**config.mk**
```make
export PLATFORM = asap7
export DESIGN_NAME = conv_frame_sequencer
export DESIGN_NICKNAME = d
export VERILOG_FILES = /design/src/rtl/conv_pkg.sv /design/src/rtl/px_elastic_fifo.sv /design/src/rtl/conv_frame_sequencer.sv
export SDC_FILE = /design/constraint.sdc
export NUM_CORES = 1
export LEC_CHECK = 0
export BUFFER_PORTS_ARGS = -buffer_cell BUFx2_ASAP7_75t_R
export CELL_PAD_IN_SITES_DETAIL_PLACEMENT = 1
export CELL_PAD_IN_SITES_GLOBAL_PLACEMENT = 1
export CORE_ASPECT_RATIO = 2
export CORE_MARGIN = 1.2
export CORE_UTILIZATION = 43
export CORNER = BC
export DETAILED_ROUTE_END_ITERATION = 8
export PLACE_DENSITY = 0.79
export SETUP_SLACK_MARGIN = 50.0
export SLEW_MARGIN = 20
export SYNTH_ARGS = -nofsm -noshare
export SYNTH_HDL_FRONTEND = slang
export SYNTH_HIERARCHICAL = 1
export SYNTH_MINIMUM_KEEP_SIZE = 0
export SYNTH_SLANG_ARGS = --single-unit
```
**constraint.sdc**
```tcl
# times in ps, capacitances in fF
create_clock -name clk -period 245 [get_ports clk]
set_input_delay 49 -clock clk [delete_from_list [all_inputs] [get_ports clk]]
set_output_delay 49 -clock clk [all_outputs]
set_load 1 [all_outputs]
```
**src/rtl/conv_pkg.sv**
```systemverilog
`default_nettype none
// ============================================================================
// Module      : conv_pkg
// Description : Shared types for the convolution frame sequencer and its
//               elastic pixel buffer (pixel, per-pixel tags, sequencer FSM).
// Revision    : 1.0 - initial release
// ============================================================================
package conv_pkg;

  typedef logic [7:0] pixel_t;

  // Raster position tags travelling with each pixel
  typedef struct packed {
    logic sof;
    logic eof;
    logic sol;
    logic eol;
  } px_tag_t;

  // One buffered pixel: value plus its tags
  typedef struct packed {
    pixel_t  px;
    px_tag_t tag;
  } px_entry_t;

  typedef enum logic [1:0] {
    IDLE  = 2'd0,
    RUN   = 2'd1,
    DRAIN = 2'd2,
    DONE  = 2'd3
  } seq_state_t;

endpackage
`default_nettype wire

```
**src/rtl/px_elastic_fifo.sv**
```systemverilog
`default_nettype none
// ============================================================================
// Module      : px_elastic_fifo
// Description : Synchronous FIFO of tagged pixels with push/pop/flush and an
//               occupancy count. Simultaneous push and pop keep the count.
// Revision    : 1.0 - initial release
// ============================================================================
module px_elastic_fifo
  import conv_pkg::*;
#(
  parameter int DEPTH = 4
) (
  input  logic                       clk,
  input  logic                       rst,
  input  logic                       push,
  input  px_entry_t                  push_data,
  input  logic                       pop,
  input  logic                       flush,
  output px_entry_t                  head,
  output logic [$clog2(DEPTH):0]     count
);

  localparam int AW = $clog2(DEPTH);
  localparam int CW = AW + 1;
  localparam logic [CW-1:0] c_full = CW'(DEPTH);

  px_entry_t     mem_q [DEPTH];
  px_entry_t     mem_d [DEPTH];
  logic [AW-1:0] wr_ptr_q, wr_ptr_d;
  logic [AW-1:0] rd_ptr_q, rd_ptr_d;
  logic [CW-1:0] count_q, count_d;
  logic          w_pop;
  logic          w_push;

  // Next-state for storage, pointers and count; flush overrides everything
  always_comb begin
    w_pop    = pop && (count_q != '0);
    w_push   = push && ((count_q != c_full) || w_pop);
    mem_d    = mem_q;
    wr_ptr_d = wr_ptr_q;
    rd_ptr_d = rd_ptr_q;
    count_d  = count_q;
    if (flush) begin
      wr_ptr_d = '0;
      rd_ptr_d = '0;
      count_d  = '0;
    end else begin
      if (w_push) begin
        mem_d[wr_ptr_q] = push_data;
        wr_ptr_d        = wr_ptr_q + 1'b1;
      end
      if (w_pop) begin
        rd_ptr_d = rd_ptr_q + 1'b1;
      end
      case ({w_push, w_pop})
        2'b10:   count_d = count_q + 1'b1;
        2'b01:   count_d = count_q - 1'b1;
        default: count_d = count_q;
      endcase
    end
  end

  // Storage and pointer registers
  always_ff @(posedge clk) begin
    if (rst) begin
      mem_q    <= '{default: '0};
      wr_ptr_q <= '0;
      rd_ptr_q <= '0;
      count_q  <= '0;
    end else begin
      mem_q    <= mem_d;
      wr_ptr_q <= wr_ptr_d;
      rd_ptr_q <= rd_ptr_d;
      count_q  <= count_d;
    end
  end

  assign head  = mem_q[rd_ptr_q];
  assign count = count_q;

endmodule
`default_nettype wire

```
**src/rtl/conv_frame_sequencer.sv**
```systemverilog
`default_nettype none
// ============================================================================
// Module      : conv_frame_sequencer
// Description : Streams one raster frame from the image ROM per start pulse,
//               absorbs the 1-cycle ROM latency in an elastic buffer and
//               presents tagged pixels on a valid/ready interface.
// Revision    : 1.0 - initial release
// ============================================================================
module conv_frame_sequencer
  import conv_pkg::*;
#(
  parameter int IMG_W      = 640,
  parameter int IMG_H      = 960,
  parameter int ADDR_W     = 32,
  parameter int FIFO_DEPTH = 4
) (
  input  logic              clk,
  input  logic              rst,
  input  logic              start,
  input  logic              abort,
  output logic              busy,
  output logic              done,
  output logic [15:0]       frame_cnt,
  output logic [ADDR_W-1:0] rom_addr,
  input  logic [7:0]        rom_data,
  output logic              m_valid,
  input  logic              m_ready,
  output logic [7:0]        m_px,
  output logic              m_sof,
  output logic              m_eof,
  output logic              m_sol,
  output logic              m_eol
);

  localparam int XW = $clog2(IMG_W);
  localparam int YW = $clog2(IMG_H);
  localparam int CW = $clog2(FIFO_DEPTH) + 1;

  localparam logic [ADDR_W-1:0] c_last_addr = ADDR_W'(IMG_W * IMG_H - 1);
  localparam logic [XW-1:0]     c_x_last    = XW'(IMG_W - 1);
  localparam logic [YW-1:0]     c_y_last    = YW'(IMG_H - 1);
  localparam logic [CW:0]       c_depth     = (CW + 1)'(FIFO_DEPTH);

  seq_state_t        state_q, state_d;
  logic [ADDR_W-1:0] rom_addr_q, rom_addr_d;
  logic [XW-1:0]     x_q, x_d;
  logic [YW-1:0]     y_q, y_d;
  logic              pending_q, pending_d;
  px_tag_t           tag_q, tag_d;
  logic              eof_hs_q, eof_hs_d;
  logic [15:0]       frame_cnt_q, frame_cnt_d;

  logic              w_flush;
  logic              w_pop;
  logic [CW-1:0]     w_count;
  logic [CW:0]       w_occ;
  px_entry_t         w_head;
  px_entry_t         w_push_data;

  // Reads already in flight count against buffer space so it never overflows
  assign w_occ       = {1'b0, w_count} + {{CW{1'b0}}, pending_q};
  assign w_pop       = (w_count != '0) && m_ready;
  assign w_push_data = {rom_data, tag_q};

  px_elastic_fifo #(
    .DEPTH (FIFO_DEPTH)
  ) u_fifo (
    .clk       (clk),
    .rst       (rst),
    .push      (pending_q),
    .push_data (w_push_data),
    .pop       (w_pop),
    .flush     (w_flush),
    .head      (w_head),
    .count     (w_count)
  );

  // Sequencer next-state: issue control, raster counters, tags, completion
  always_comb begin
    state_d     = state_q;
    rom_addr_d  = rom_addr_q;
    x_d         = x_q;
    y_d         = y_q;
    pending_d   = 1'b0;
    tag_d       = tag_q;
    eof_hs_d    = 1'b0;
    frame_cnt_d = frame_cnt_q;
    w_flush     = 1'b0;

    case (state_q)
      IDLE: begin
        if (start) begin
          state_d    = RUN;
          rom_addr_d = '0;
          x_d        = '0;
          y_d        = '0;
        end
      end
      RUN: begin
        if (w_occ < c_depth) begin
          pending_d  = 1'b1;
          rom_addr_d = rom_addr_q + 1'b1;
          tag_d.sol  = (x_q == '0);
          tag_d.eol  = (x_q == c_x_last);
          tag_d.sof  = (x_q == '0) && (y_q == '0);
          tag_d.eof  = (x_q == c_x_last) && (y_q == c_y_last);
          if (x_q == c_x_last) begin
            x_d = '0;
            y_d = (y_q == c_y_last) ? '0 : y_q + 1'b1;
          end else begin
            x_d = x_q + 1'b1;
          end
          if (rom_addr_q == c_last_addr) begin
            state_d = DRAIN;
          end
        end
      end
      DRAIN: begin
        // The eof handshake is registered, so DONE follows one cycle later
        eof_hs_d = w_pop && w_head.tag.eof;
        if (eof_hs_q) begin
          state_d     = DONE;
          frame_cnt_d = frame_cnt_q + 1'b1;
        end
      end
      DONE: begin
        state_d = IDLE;
      end
      default: begin
        state_d = IDLE;
      end
    endcase

    // Abort beats everything, including a simultaneous start in IDLE
    if (abort) begin
      state_d     = IDLE;
      rom_addr_d  = '0;
      x_d         = '0;
      y_d         = '0;
      pending_d   = 1'b0;
      eof_hs_d    = 1'b0;
      frame_cnt_d = frame_cnt_q;
      w_flush     = 1'b1;
    end
  end

  // Sequencer state registers
  always_ff @(posedge clk) begin
    if (rst) begin
      state_q     <= IDLE;
      rom_addr_q  <= '0;
      x_q         <= '0;
      y_q         <= '0;
      pending_q   <= 1'b0;
      tag_q       <= '0;
      eof_hs_q    <= 1'b0;
      frame_cnt_q <= '0;
    end else begin
      state_q     <= state_d;
      rom_addr_q  <= rom_addr_d;
      x_q         <= x_d;
      y_q         <= y_d;
      pending_q   <= pending_d;
      tag_q       <= tag_d;
      eof_hs_q    <= eof_hs_d;
      frame_cnt_q <= frame_cnt_d;
    end
  end

  assign busy      = (state_q != IDLE);
  assign done      = (state_q == DONE);
  assign frame_cnt = frame_cnt_q;
  assign rom_addr  = rom_addr_q;
  assign m_valid   = (w_count != '0);
  // Head is masked when empty so stale entries never leak onto the outputs
  assign m_px      = m_valid ? w_head.px      : '0;
  assign m_sof     = m_valid & w_head.tag.sof;
  assign m_eof     = m_valid & w_head.tag.eof;
  assign m_sol     = m_valid & w_head.tag.sol;
  assign m_eol     = m_valid & w_head.tag.eol;

endmodule
`default_nettype wire

```
==> After elaboration in Yosys (flattened, before gate mapping) <==
Cells that the tools add are included.
{ "op_classes": {"add_sub_neg": 9, "magnitude_cmp": 4, "eq_ne": 14, "mux": 26, "bitwise": 10, "n_reduce_logical": 25} }
{ "ops": {"columns": ["cell", "n"], "rows": [
  ["$mux W32", 2],
  ["$pmux W32 S2", 1],
  ["$mux W10", 6],
  ["$bwmux W48", 1],
  ["$pmux W10 S2", 2],
  ["$mux W12", 3],
  ["$add A32 B1 Y32 const B", 1],
  ["$eq A32 B20 Y1 const B", 1],
  ["$bmux W12 S2", 1],
  ["$demux W12 S2", 1],
  ["$add A10 B1 Y10 const B", 2],
  ["$eq A10 B10 Y1 const B", 2],
  ["$logic_not A10 Y1", 2],
  ["$add A16 B1 Y16 const B", 1],
  ["$ne A2 B2 Y1 const B", 5],
  ["$mux W2", 4],
  ["$mux W8", 1],
  ["$pmux W2 S4", 1],
  ["$reduce_and A4 Y1", 2],
  ["$logic_and A1 B1 Y1", 7],
  ["$eq A2 B2 Y1 const B", 3],
  ["$ge A3 B3 Y1 const B", 2],
  ["$not A2 Y3", 2],
  ["$pmux W3 S2", 1],
  ["19 further kinds", 34]
]} }
{ "word_totals": {"reg_bits": 131, "in_bits": 13, "out_inout_bits": 63, "word_cells": 122} }

==> Depth between registers and ports, before layout <==
Gate-level depths: netlist (run 1).
{ "logic_depth": {"depth_word": 7, "ltp_mapped": 9, "mapped_depth_nobuf": 7} }

==> Cells and area by module <==
Netlist (run 1), hierarchy kept.
{ "by_module_without_submodules": {"columns": ["module", "instances", "cells_each", "area_each_um2", "seq_area_each_um2"], "rows": [
  ["conv_frame_sequencer", 1, 461, 57.314, 22.162],
  ["px_elastic_fifo", 1, 329, 42.617, 16.038]
]} }

==> Least setup slack after synthesis (run 1) <==
OpenSTA, ideal clock, no wires.
{ "synth_timing": {"path_kind": "register to register", "start": "register rom_addr_q[0], in the netlist rom_addr[0]", "end": "register rom_addr_q[26], in the netlist rom_addr[26]", "setup_time_ps": 15.2, "arrival_ps": 227.3, "t_required_ps": 229.8, "slack_ps": 2.5, "path_stages_with_launch": 9, "n_path_buf": 2, "period_less_slack_ps": 242.5, "path_cell_list": "DFFHQNx1 -> OR5x1 -> OR3x1 -> BUFx6f -> OR3x1 -> OR5x1 -> BUFx6f -> OAI21x1 -> AND3x2"} }
{ "synth_between": {"elab_chain_cells": 3} }
{ "synth_lines": {"columns": ["item", "line_no", "source"], "rows": [
  ["start, declared", "conv_frame_sequencer.sv:45", "logic [ADDR_W-1:0] rom_addr_q, rom_addr_d;"],
  ["start signal, assigned", "conv_frame_sequencer.sv:160", "rom_addr_q <= rom_addr_d;"],
  ["$add A32 B1 Y32", "conv_frame_sequencer.sv:102", "rom_addr_d = rom_addr_q + 1'b1;"],
  ["$mux W32", "conv_frame_sequencer.sv:100", "if (w_occ < c_depth) begin"],
  ["$pmux W32 S2", "conv_frame_sequencer.sv:90", "case (state_q)"]
]} }
Every way passes these cells. The select of a mux whose other input is x is not followed.
A chain may end at the register's enable or synchronous reset.

==> results of run 1 <==
## cells in the final DEF (no fill, tap or decap), types with 5 or more instances in the layout
| master | synthesis | final |
|---|---|---|
| AND2x2 | 51 | 48 |
| AND3x1 | 29 | 28 |
| AND4x1 | 34 | 34 |
| AO21x1 | 36 | 33 |
| AOI211x1 | 25 | 25 |
| BUFx16f | 0 | 16 |
| BUFx2 | 36 | 62 |
| BUFx3 | 5 | 98 |
| BUFx6f | 5 | 49 |
| DFFHQNx1 | 131 | 122 |
| DFFHQNx2 | 0 | 9 |
| INVx1 | 109 | 94 |
| INVx2 | 1 | 9 |
| INVx3 | 0 | 10 |
| NAND2x1 | 47 | 39 |
| NAND2x2 | 0 | 8 |
| NOR2x1 | 26 | 23 |
| OA211x2 | 46 | 46 |
| OA21x2 | 12 | 12 |
| OAI21x1 | 20 | 20 |
| OR2x2 | 16 | 15 |
| OR3x1 | 50 | 47 |
| OR3x2 | 2 | 5 |
| OR4x1 | 38 | 37 |
| OR5x1 | 15 | 15 |
| XNOR2x1 | 7 | 7 |
| XNOR2x2 | 20 | 20 |
## metrics by stage
step / instances / cell area [sq um] / hold slack (ps)
after floorplan: 790 / 101 / 39.1
after global placement: 1026 / 111 / 40.2
after global routing: 1144 / 131 / 6.12
after detailed placement: 1026 / 111 / 40.3
final: 1144 / 131 / 8.46
after CTS: 1115 / 127 / 5.51
## cell usage after synthesis (all sizes together)
cell type | instances | share of area (%)
AOI21 | 3 | 0.35
OR5 | 15 | 1.8
OR3 | 52 | 4.6
OAI21 | 20 | 2.3
BUF | 49 | 4.1
OR2 | 16 | 1.4
INV | 110 | 4.8
XNOR2 | 27 | 4.4
AO211 | 2 | 0.47
AND3 | 34 | 3.0
OR4 | 38 | 3.9
AO22 | 1 | 0.13
NOR2 | 27 | 2.4
XOR2 | 3 | 0.48
OA21 | 12 | 1.2
DFFHQN | 131 | 38
OA211 | 46 | 5.4
AO32 | 1 | 0.12
AND4 | 38 | 3.9
AND5 | 4 | 0.47
AO21 | 36 | 3.2
AND2 | 52 | 4.6
NAND2 | 47 | 4.1
AOI211 | 25 | 4.4
AO221 | 1 | 0.15
## state kept, by name (all words and copies together) (netlist names)
| name | count |
|---|---|
| u_fifo/mem_q | 48 |
| rom_addr | 32 |
| frame_cnt | 16 |
| x_q | 10 |
| y_q | 10 |
| tag_q | 4 |
| u_fifo/count | 3 |
| state_q | 2 |
| u_fifo/rd_ptr_q | 2 |
| u_fifo/wr_ptr_q | 2 |
| eof_hs_q | 1 |
| pending_q | 1 |
## worst paths after layout
check        slack [ps]  depth (start not counted)               end
max                 -24                          6             m_eof
min reg2reg          41                          1  u_fifo/mem_q[40]
min                   8                          2      frame_cnt[7]
max reg2reg          11                          7      rom_addr[22]
## power groups by stage
| stage | sequential [mW] | clock [mW] | combinational, mW |
|---|---|---|---|
| 2_1_floorplan | 0.839 | 0 | 0.0591 |
| 3_3_place_gp | 0.839 | 0 | 0.0721 |
| 3_5_place_dp | 0.839 | 0 | 0.0723 |
| 4_1_cts | 0.817 | 1.25 | 0.0999 |
| 5_1_grt | 0.815 | 1.28 | 0.108 |
| 6_report | 0.816 | 1.25 | 0.104 |
## routing by layer
layer	GRT usage, %	vias to the layer above
M1	-	3097
M5	3.11	0
M2	16.4	4476
M4	2.23	63
M3	25.4	313
M6	0	0
M7	0	-
## final cells by class
type | count | area [sq um]
fillers | 1606 | 97.3
multi-input cells | 502 | 54.4
flip-flops and latches | 131 | 38.3
repair buffers | 211 | 20.6
clock buffers | 24 | 7.00
inverters | 110 | 5.18
well taps | 158 | 4.61
clock inverters | 8 | 0.685
## logic make-up after synthesis
| family | Yosys count | synth area share (%) |
|---|---|---|
| compound gates | 147 | 17.7 |
| xor+xnor | 30 | 4.92 |
| buf+inv | 159 | 8.97 |
| flops | 131 | 38.2 |
| simple gates | 323 | 30.2 |
## repair_timing
action,4_1_cts,5_1_grt
cloned,11,3
pin swaps,90,59
endpoints found under the setup margin,122,143
resized for setup,109,44
setup buffers,46,26
==> reports/qor.yml, run 1 <==
sta:
  min_period_ps: 269
  maxSlewHeadroom_pct: 65.8
  worst_pin_slew_ps: 110
  finalSetupViolCount: 12
  fmax_mhz: 3720
  fin_skew_ps: 7.67
  fin_setup_tns_ps: -251
  hold_viol: 0
  setup_ws_ps: -24.0
  post-route-period-util_pct: 110
  slew_violations: 0
  rsz0062_at_grt: "yes"
layout:
  final_util_pct: 57.3
  drive_above_1_share_pct: 45.8
  n_antenna_cell: 0
  area_growth_pct: 30.9
  layout.nets: 986
setup_path:
  startpoint: "u_fifo/rd_ptr_q[0]"
  path_class: "reg -> out"
  crit_chain: "BUFx3 > BUFx6f > OA211x2 > AO21x1 > AND2x2 > BUFx2"
  worst-path-buf-inv: 3
  cp_top_family: "buffers and inverters"
  worst-path-max-fanout: 15
  critPathLaunchType: "flip-flop"
  worstReg2RegStart: "rom_addr[4]"
  cp.arrival_ps: 220
  crit_slowest_cell: "DFFHQNx2"
  critPathRequiredTime_ps: 196
  worst_setup_path_end_kind: "primary output"
  cpPeakStageDelay_ps: 47
power_and_ir_drop:
  power.total_mw: 2.17
  ir_worst_vdd_mv: 14.4
  p_leak_nw: 99.5
  p_switching_mw: 0.469
  p_int_mw: 1.70
  powerDensity_nw_per_um2: 16600
  power_frac_clock_pct: 57.5
  power_frac_comb_pct: 4.8
  pwr-share-seq_pct: 37.7
  p_sw_share_pct: 21.7
clock_network:
  clock_latency_ps: 62
  clkTransAtPathRegs_ps: 9
  numCtsBuffers: 17
  cts_tree: "built"
  cts.htree.levels: 4
  numClockSinks: 131
  ctsLongestPathBuffers: 2
  cts_hold_buf: 0
  root_buffer: "BUFx8"
floorplanning:
  rows: 79
  die_y_microns: 24.0
  start_util_pct: 43.8
  dieWidth_microns: 13.2
  coreArea_sq_um: 228
  die_area_sq_um: 316
  ios: 76
yosys:
  postSynthCellCount: 790
  synth_seq_area_share_pct: 38.2
  synth_nets: 803
  synthDistinctLibCells: 35
  ys_ff_latch: 131
  avgSynthCellArea_sq_um: 0.126
  yosys_warnings: 33
  synth_area_sq_um: 99.9
place:
  dpl_worst_slack_ps: 1.81
  place.port_buffers: 75
  hpwl_microns: 1740
  gp_congestion: 0.538
drt:
  route.detailed.drc: 0
  dr.max_layer_used: "M5"
  avgViaCountPerCell: 6.95
  route.m4.wl_microns: 125
  vias: 7949
  firstDrtPassIters: 4
  wl_m2_microns: 855
  wl_microns: 2740
  wl_per_cell_microns: 2.39
  first_iter_violations: 102
  ant_nets: 0
  wl_m3_microns: 1670
grt:
  grt_util_all_layers_pct: 9.96
  grt_pass1_vias: 7851
  grt_first_pass_wirelength_microns: 4070
  gr-total-overflow: 0
  grt_max_degree: 41
worst_hold_path:
  hp-class: "in -> reg"
  min_from: "rst"
run_status:
  status: "finished with violations"
  violations: "negative setup slack"
flow_run:
  cap_violations: 0
Power figures use the tool's default switching activity.
==> run 2, diff against run 1 <==
Settings changed: SYNTH_HIERARCHICAL 1 to default, SYNTH_MINIMUM_KEEP_SIZE 0 to default.
==> run 2 against run 1 <==
Compared with the run above:
- synthesized area shrank 0.28%
- register-to-register slack gained 20 ps
- combinational power shrank 14%
- highest routed layer unchanged
- hold slack gained 3.8 ps
- setup slack gained 19 ps
- cell area shrank 4.2%
- flip-flop and latch count is the same
- die area shrank 0.24%
- largest cell class unchanged
- power grew 2.1%
- the run still ends with negative setup slack unresolved
- clock skew shrank 0.89 ps
- sequential share of layout area grew 1.3 points
==> reports/qor.yml, run 2 <==
run_status:
  status: "finished with violations"
  violations: "negative setup slack"
yosys:
  ys_ff_latch: 131  # unchanged
  synth_seq_area_share_pct: 38.3  # +0.11 points
  synth_ff_type: "DFFHQNx1"
  postSynthCellCount: 787  # -0.38%
  ys_top_cells_by_count: "131 x DFFHQNx1, 105 x INVx1, 86 x NAND2x1"
  avgSynthCellArea_sq_um: 0.127  # +0.10%
  synth_area_leaders: "DFFHQNx1 38%, OA211x2 9.5%, NAND2x1 7.5%"
  synth.top_cell.area_share_pct: 38.3  # +0.11 points
  yosysMostFrequentCell: "DFFHQNx1"
  async_reset_ff_share_pct: 0  # unchanged
  synth_nets: 800  # -0.37%
  synthDistinctLibCells: 39  # +11%
  yosys_warnings: 1  # -97%
  synth_area_sq_um: 99.7  # -0.28%
  yosysTopAreaCell: "DFFHQNx1"
place:
  placedInstanceArea_sq_um: 108  # -2.6%
  dp_cells: 995  # -3.0%
  hpwl_microns: 1590  # -8.3%
  gp_congestion: 0.538  # about the same
  place.port_buffers: 75  # unchanged
setup_path:
  worst_setup_path_end_kind: "primary output"
  crit_chain: "BUFx12f > NAND2x1 > OA211x2 > OA21x2 > BUFx2"
  path_class: "reg -> out"
  crit_slowest_cell: "DFFHQNx2"
  worst-path-max-fanout: 14  # -1
  cp.arrival_ps: 201  # -19 ps
  worst-path-buf-inv: 2  # -1
  cp_top_family: "flip-flops"
  critPathLaunchType: "flip-flop"
  cpPeakStageDelay_ps: 53  # +6 ps
  critPathRequiredTime_ps: 196  # about the same
sta:
  setup_ws_ps: -5.35  # +18.7 ps
  fin_skew_ps: 6.79  # -0.887 ps
  post-route-period-util_pct: 102  # -7.6 points
  finalSetupViolCount: 11  # -1
  slew_violations: 0  # unchanged
  worst_pin_slew_ps: 82.5  # -27.0 ps
  rsz0062_at_grt: "yes"
  maxSlewHeadroom_pct: 74.2  # +8.4 points
  fmax_mhz: 3990  # +7.5%
  hold_viol: 0  # unchanged
  min_period_ps: 250  # -18.7 ps
power_and_ir_drop:
  ir_worst_vdd_mv: 10.8  # -25%
  powerDensity_nw_per_um2: 17600  # +6.5%
  power.total_mw: 2.21  # +2.1%
  p_leak_nw: 92.3  # -7.3%
layout:
  final_cell_mix: "120 x DFFHQNx1, 96 x INVx1, 81 x OA211x2"
  layout.nets: 934  # -5.3%
  largest_reg_flops: 48  # unchanged
  multi_input_area_sq_um: 54.8  # +0.86%
  area_growth_pct: 25.7
  regMostFlops: "u_fifo.mem_q"
  fill_cells: 1566  # -2.5%
  regArea_sq_um: 38.4  # about the same
  n_antenna_cell: 0  # unchanged
  drive_above_1_share_pct: 46.1  # +0.30 points
  instances_no_fill: 1092  # -4.5%
  fin_area_sq_um: 125  # -4.2%
  final_common_cell: "DFFHQNx1"
drt:
  wl_m2_microns: 799  # -6.5%
  wl_microns: 2490  # -9.1%
  route.m4.wl_microns: 134  # +7.2%
  route.detailed.drc: 0  # unchanged
  first_iter_violations: 142  # +39%
  wl_m3_microns: 1470  # -12%
  vias: 7620  # -4.1%
  ant_nets: 0  # unchanged
  wl_per_cell_microns: 2.28  # -4.7%
  avgViaCountPerCell: 6.98  # +0.43%
  firstDrtPassIters: 4  # unchanged
floorplanning:
  start_util_pct: 43.7  # -0.12 points
  coreArea_sq_um: 228  # unchanged
  die_y_microns: 23.9  # -0.13%
  rows: 79  # unchanged
  die_area_sq_um: 315  # -0.24%
  ios: 76  # unchanged
  dieWidth_microns: 13.2  # -0.11%
clock_network:
  cts_tree: "built"
  cts_hold_buf: 0  # unchanged
  root_buffer: "BUFx8"
  cts.htree.levels: 4  # unchanged
  clock_latency_ps: 60  # -2 ps
  numCtsBuffers: 17  # unchanged
  clkTransAtPathRegs_ps: 11  # about the same
  numClockSinks: 131  # unchanged
  ctsLongestPathBuffers: 2  # unchanged
grt:
  grt_util_all_layers_pct: 9.24  # -0.72 points
  grt_pass1_vias: 7244  # -7.7%
  grt_first_pass_wirelength_microns: 3700  # -9.1%
  gr-total-overflow: 0  # unchanged
  grt_max_degree: 69  # +68%
worst_hold_path:
  hp-class: "in -> reg"
flow_run:
  cap_violations: 0  # unchanged
==> run 2: cell count changes in the layout (fill, tap and decap cells not counted), moves of 9 or more <==
cell      delta
OA211x2     +35
NOR2x1       -9
OR3x1       -20
AOI211x1    -24
AND3x1      +16
AND2x2      -20
BUFx3       -28
OA21x2      +16
BUFx6f      -33
NAND2x1     +34
AOI21x1      +9
NOR3x1       +9
AND4x1      -18
AO21x1      -12
==> run 2: repair_timing <==
action	CTS	global route
endpoints found under the setup margin	111	91
cloned	8	2
resized for setup	54	32
setup buffers	31	24
pin swaps	27	32
==> run 2: metrics by stage <==
stage          utilization (%)  TNS, ps  hold WS, ps  worst slack [ps]
6_report                  54.9    -24.3         12.3             -5.35
5_1_grt                   54.9    -84.1         9.89             -9.14
4_1_cts                   53.4    -10.9         12.3             -2.47
3_5_place_dp              47.4        0         41.1              24.0
3_3_place_gp              47.4        0         41.2              25.3
2_1_floorplan                -        0         39.4              40.8
==> run 2: report_power, final <==
part	switching, mW	leakage [nW]	internal [mW]	total, mW
Combinational	0.0521	62.2	0.0368	0.0890
Clock	0.411	7.95	0.893	1.30
Sequential	0.00303	22.1	0.814	0.817
Total	0.466	92.3	1.74	2.21
==> run 2: worst register-to-register path: cells and delay by family, from the launching register on <==
| kind | cells | stage delay, ps |
|---|---|---|
| buf+inv | 2 | 34 |
| simple gates | 2 | 54 |
| compound gates | 3 | 72 |
| flops | 1 | 44 |
==> run 2: per-layer routing <==
metal / up-vias / part of all wire, % / GRT usage (%)
M5: 0 / 3.3 / 3.22
M7: - / 0 / 0
M1: 2979 / - / -
M6: 0 / 0 / 0
M4: 63 / 5.4 / 2.43
M3: 326 / 59 / 22.7
M2: 4252 / 32 / 15.9
==> run 2: final timing paths <==
| path | from | end | slack (ps) | cells past startpoint |
|---|---|---|---|---|
| worst max-delay path | u_fifo.rd_ptr_q[1] | m_px[5] | -5 | 5 |
| worst min-delay path | rom_data[3] | u_fifo.mem_q[19] | 12 | 2 |
| worst max register to register | u_fifo.count[0] | rom_addr[29] | 31 | 7 |
| worst min register to register | rom_addr[11] | rom_addr[11] | 43 | 1 |
==> run 2: cells by family after synthesis <==
group	share of synthesized area (%)
and+or+nand+nor	29.9
AOI/OAI and AO/OA	19.4
buffers and inverters	9.10
DFF	38.3
xor gates and xnor gates	3.26
==> run 2: area by class of cell <==
| class | count | area share, % |
|---|---|---|
| flip-flops and latches | 131 | 30.6 |
| multi-input cells | 504 | 43.8 |
| clock inverters | 7 | 0.477 |
| well taps | 158 | 3.68 |
| inverters | 106 | 3.83 |
| clock buffers | 25 | 5.96 |
| repair buffers | 161 | 11.7 |
==> run 3, diff against run 2 <==
Settings changed: SETUP_SLACK_MARGIN 50.0 to default.
==> run 3 against run 2 <==
Compared with the run above:
- register-to-register slack got worse by 10 ps
- critical path depth increased by 1
- sequential share of layout area grew 1.9 points
- the flow still finishes with violations (negative setup slack)
- clock skew shrank 0.12 ps
- power increased by 1.8%
- cell area down 6.1%
- critical path type unchanged
- first-iteration DRC count increased by 13%
- clock-buffer cell count increased by 1
- flip-flop and latch count is the same
- utilization down 3.4 points
- global-route usage fell by 0.30 points
==> reports/qor.yml, run 3 (synthesized netlist as in run 2, its figures left out) <==
setup_path:
  critPathRequiredTime_ps: 196  # about the same
  worst_setup_path_end_kind: "primary output"
  critPathLaunchType: "flip-flop"
  worst-path-max-fanout: 24  # +10
  cpPeakStageDelay_ps: 41  # -12 ps
  path_class: "reg -> out"
  crit_chain: "BUFx6f > BUFx12f > NAND2x1 > OA211x2 > OA21x2 > BUFx2"
  crit_slowest_cell: "DFFHQNx2"
  cp.arrival_ps: 203  # about the same
grt:
  gr-usage-m3_pct: 22.0  # -0.64 points
  grt_max_degree: 69  # unchanged
  m2_usage_pct: 15.2  # -0.72 points
  gr-total-overflow: 0  # unchanged
  grt_util_all_layers_pct: 8.93  # -0.30 points
  grtUsagem4_pct: 2.80  # +0.37 points
  grt_first_pass_wirelength_microns: 3650  # -1.4%
  grt_pass1_vias: 7269  # +0.35%
  grt_busiest_layer: "M3"
drt:
  wl_per_cell_microns: 2.22  # -2.7%
  wl_microns: 2290  # -7.9%
  route.detailed.drc: 0  # unchanged
  ant_nets: 0  # unchanged
  firstDrtPassIters: 4  # unchanged
  vias: 7251  # -4.8%
  avgViaCountPerCell: 7.01  # +0.50%
  first_iter_violations: 160  # +13%
clock_network:
  cts_hold_buf: 0  # unchanged
  numClockSinks: 131  # unchanged
  cts_tree: "built"
  numCtsBuffers: 17  # unchanged
  ctsLongestPathBuffers: 2  # unchanged
  clock_latency_ps: 61  # about the same
  cts.htree.levels: 4  # unchanged
  root_buffer: "BUFx8"
  clkTransAtPathRegs_ps: 10  # about the same
sta:
  min_period_ps: 252  # +1.31 ps
  slew_violations: 0  # unchanged
  setup_ws_ps: -6.66  # -1.31 ps
  fin_setup_tns_ps: -54.9  # -30.6 ps
  post-route-period-util_pct: 103  # +0.53 points
  rsz0062_at_grt: "yes"
  finalSetupViolCount: 12  # +1
  hold_viol: 0  # unchanged
  fin_skew_ps: 6.66  # -0.123 ps
  fmax_mhz: 3970  # -0.52%
  maxSlewHeadroom_pct: 73.4  # -0.82 points
  worst_pin_slew_ps: 85.2  # +2.64 ps
layout:
  final_cell_mix: "130 x DFFHQNx1, 104 x INVx1, 84 x NAND2x1"
  drive_above_1_share_pct: 37.9  # -8.2 points
  largest_reg_flops: 48  # unchanged
  layout.nets: 876  # -6.2%
  final_common_cell: "DFFHQNx1"
  area_growth_pct: 18.0
  regMostFlops: "u_fifo.mem_q"
  n_antenna_cell: 0  # unchanged
  final_util_pct: 51.6  # -3.4 points
power_and_ir_drop:
  ir_worst_vdd_mv: 13.7  # +26%
  p_leak_nw: 81.3  # -12%
  powerDensity_nw_per_um2: 19100  # +8.5%
floorplanning:
  coreArea_sq_um: 228  # unchanged
  dieWidth_microns: 13.2  # unchanged
  die_y_microns: 23.9  # unchanged
  start_util_pct: 43.7  # unchanged
  die_area_sq_um: 315  # unchanged
  rows: 79  # unchanged
  ios: 76  # unchanged
place:
  gp_congestion: 0.563  # +4.6%
  place.port_buffers: 75  # unchanged
  hpwl_microns: 1650  # +3.6%
run_status:
  status: "finished with violations"
  violations: "negative setup slack"
flow_run:
  cap_violations: 0  # unchanged
worst_hold_path:
  hp-class: "in -> reg"
==> run 3: cell count changes in the layout (fill, tap and decap cells not counted), moves of 4 or more <==
cell      change
AND3x1        +5
AND3x4        -4
BUFx3        -46
BUFx6f        -7
DFFHQNx1     +10
DFFHQNx2     -10
INVx1         +8
INVx2         -7
NAND2x1      +11
NAND2x2      -12
==> run 3: critical path: cells and delay by family, from the launching register on <==
kind / cells / cell delay, ps
buffers and inverters: 3 / 48
AO/OA/AOI/OAI: 2 / 42
flip-flops: 1 / 41
AND/OR/NAND/NOR: 1 / 7
==> run 3: power breakdown <==
group	switching, mW	internal [mW]	total [mW]
Combinational	0.0456	0.0274	0.0731
Clock	0.409	0.951	1.36
Sequential	0.00299	0.814	0.817
Total	0.457	1.79	2.25
==> run 3: per-layer routing <==
layer,vias up,wire length [microns]
M7,-,0
M6,0,0
M5,0,70
M4,58,140
M3,272,1350
M2,4062,732
M1,2859,-
==> run 3: what timing repair did <==
item | CTS | global route
setup buffers | 1 | 0
cloned | 4 | 0
setup endpoints to repair | 13 | 12
pin swaps | 1 | 0
gates resized for setup | 22 | 0
==> run 3: layout make-up <==
cell class	count	area, sq um
Multi-Input combinational cell	501	52.5
Clock inverter	6	0.510
Sequential cell	131	38.2
Timing Repair Buffer	106	9.16
Fill cell	1539	110
Clock buffer	26	7.95
Tap cell	158	4.61
Inverter	106	4.67
==> run 3: worst paths after layout <==
path / cells past startpoint / start / endpoint / slack (ps)
worst min register to register: 1 / rom_addr[11] / rom_addr[11] / 43
worst max register to register: 6 / state_q[0] / y_q[6] / 21
worst max-delay path: 6 / u_fifo.rd_ptr_q[1] / m_px[7] / -7
worst min-delay path: 2 / rom_data[2] / u_fifo.mem_q[42] / 13
==> run 3: stage by stage <==
step                instances  hold slack (ps)  total power [mW]  worst slack [ps]  instance area, sq um
global placement          997             41.2             0.912              22.2                   108
CTS                      1034             6.83              2.26             -4.00                   118
detailed placement        997             42.2             0.913              20.3                   108
finish                   1034             13.0              2.25             -6.66                   118
floorplan                 787             39.4             0.901              38.5                  99.7
global route             1034             9.06              2.29             -13.3                   118
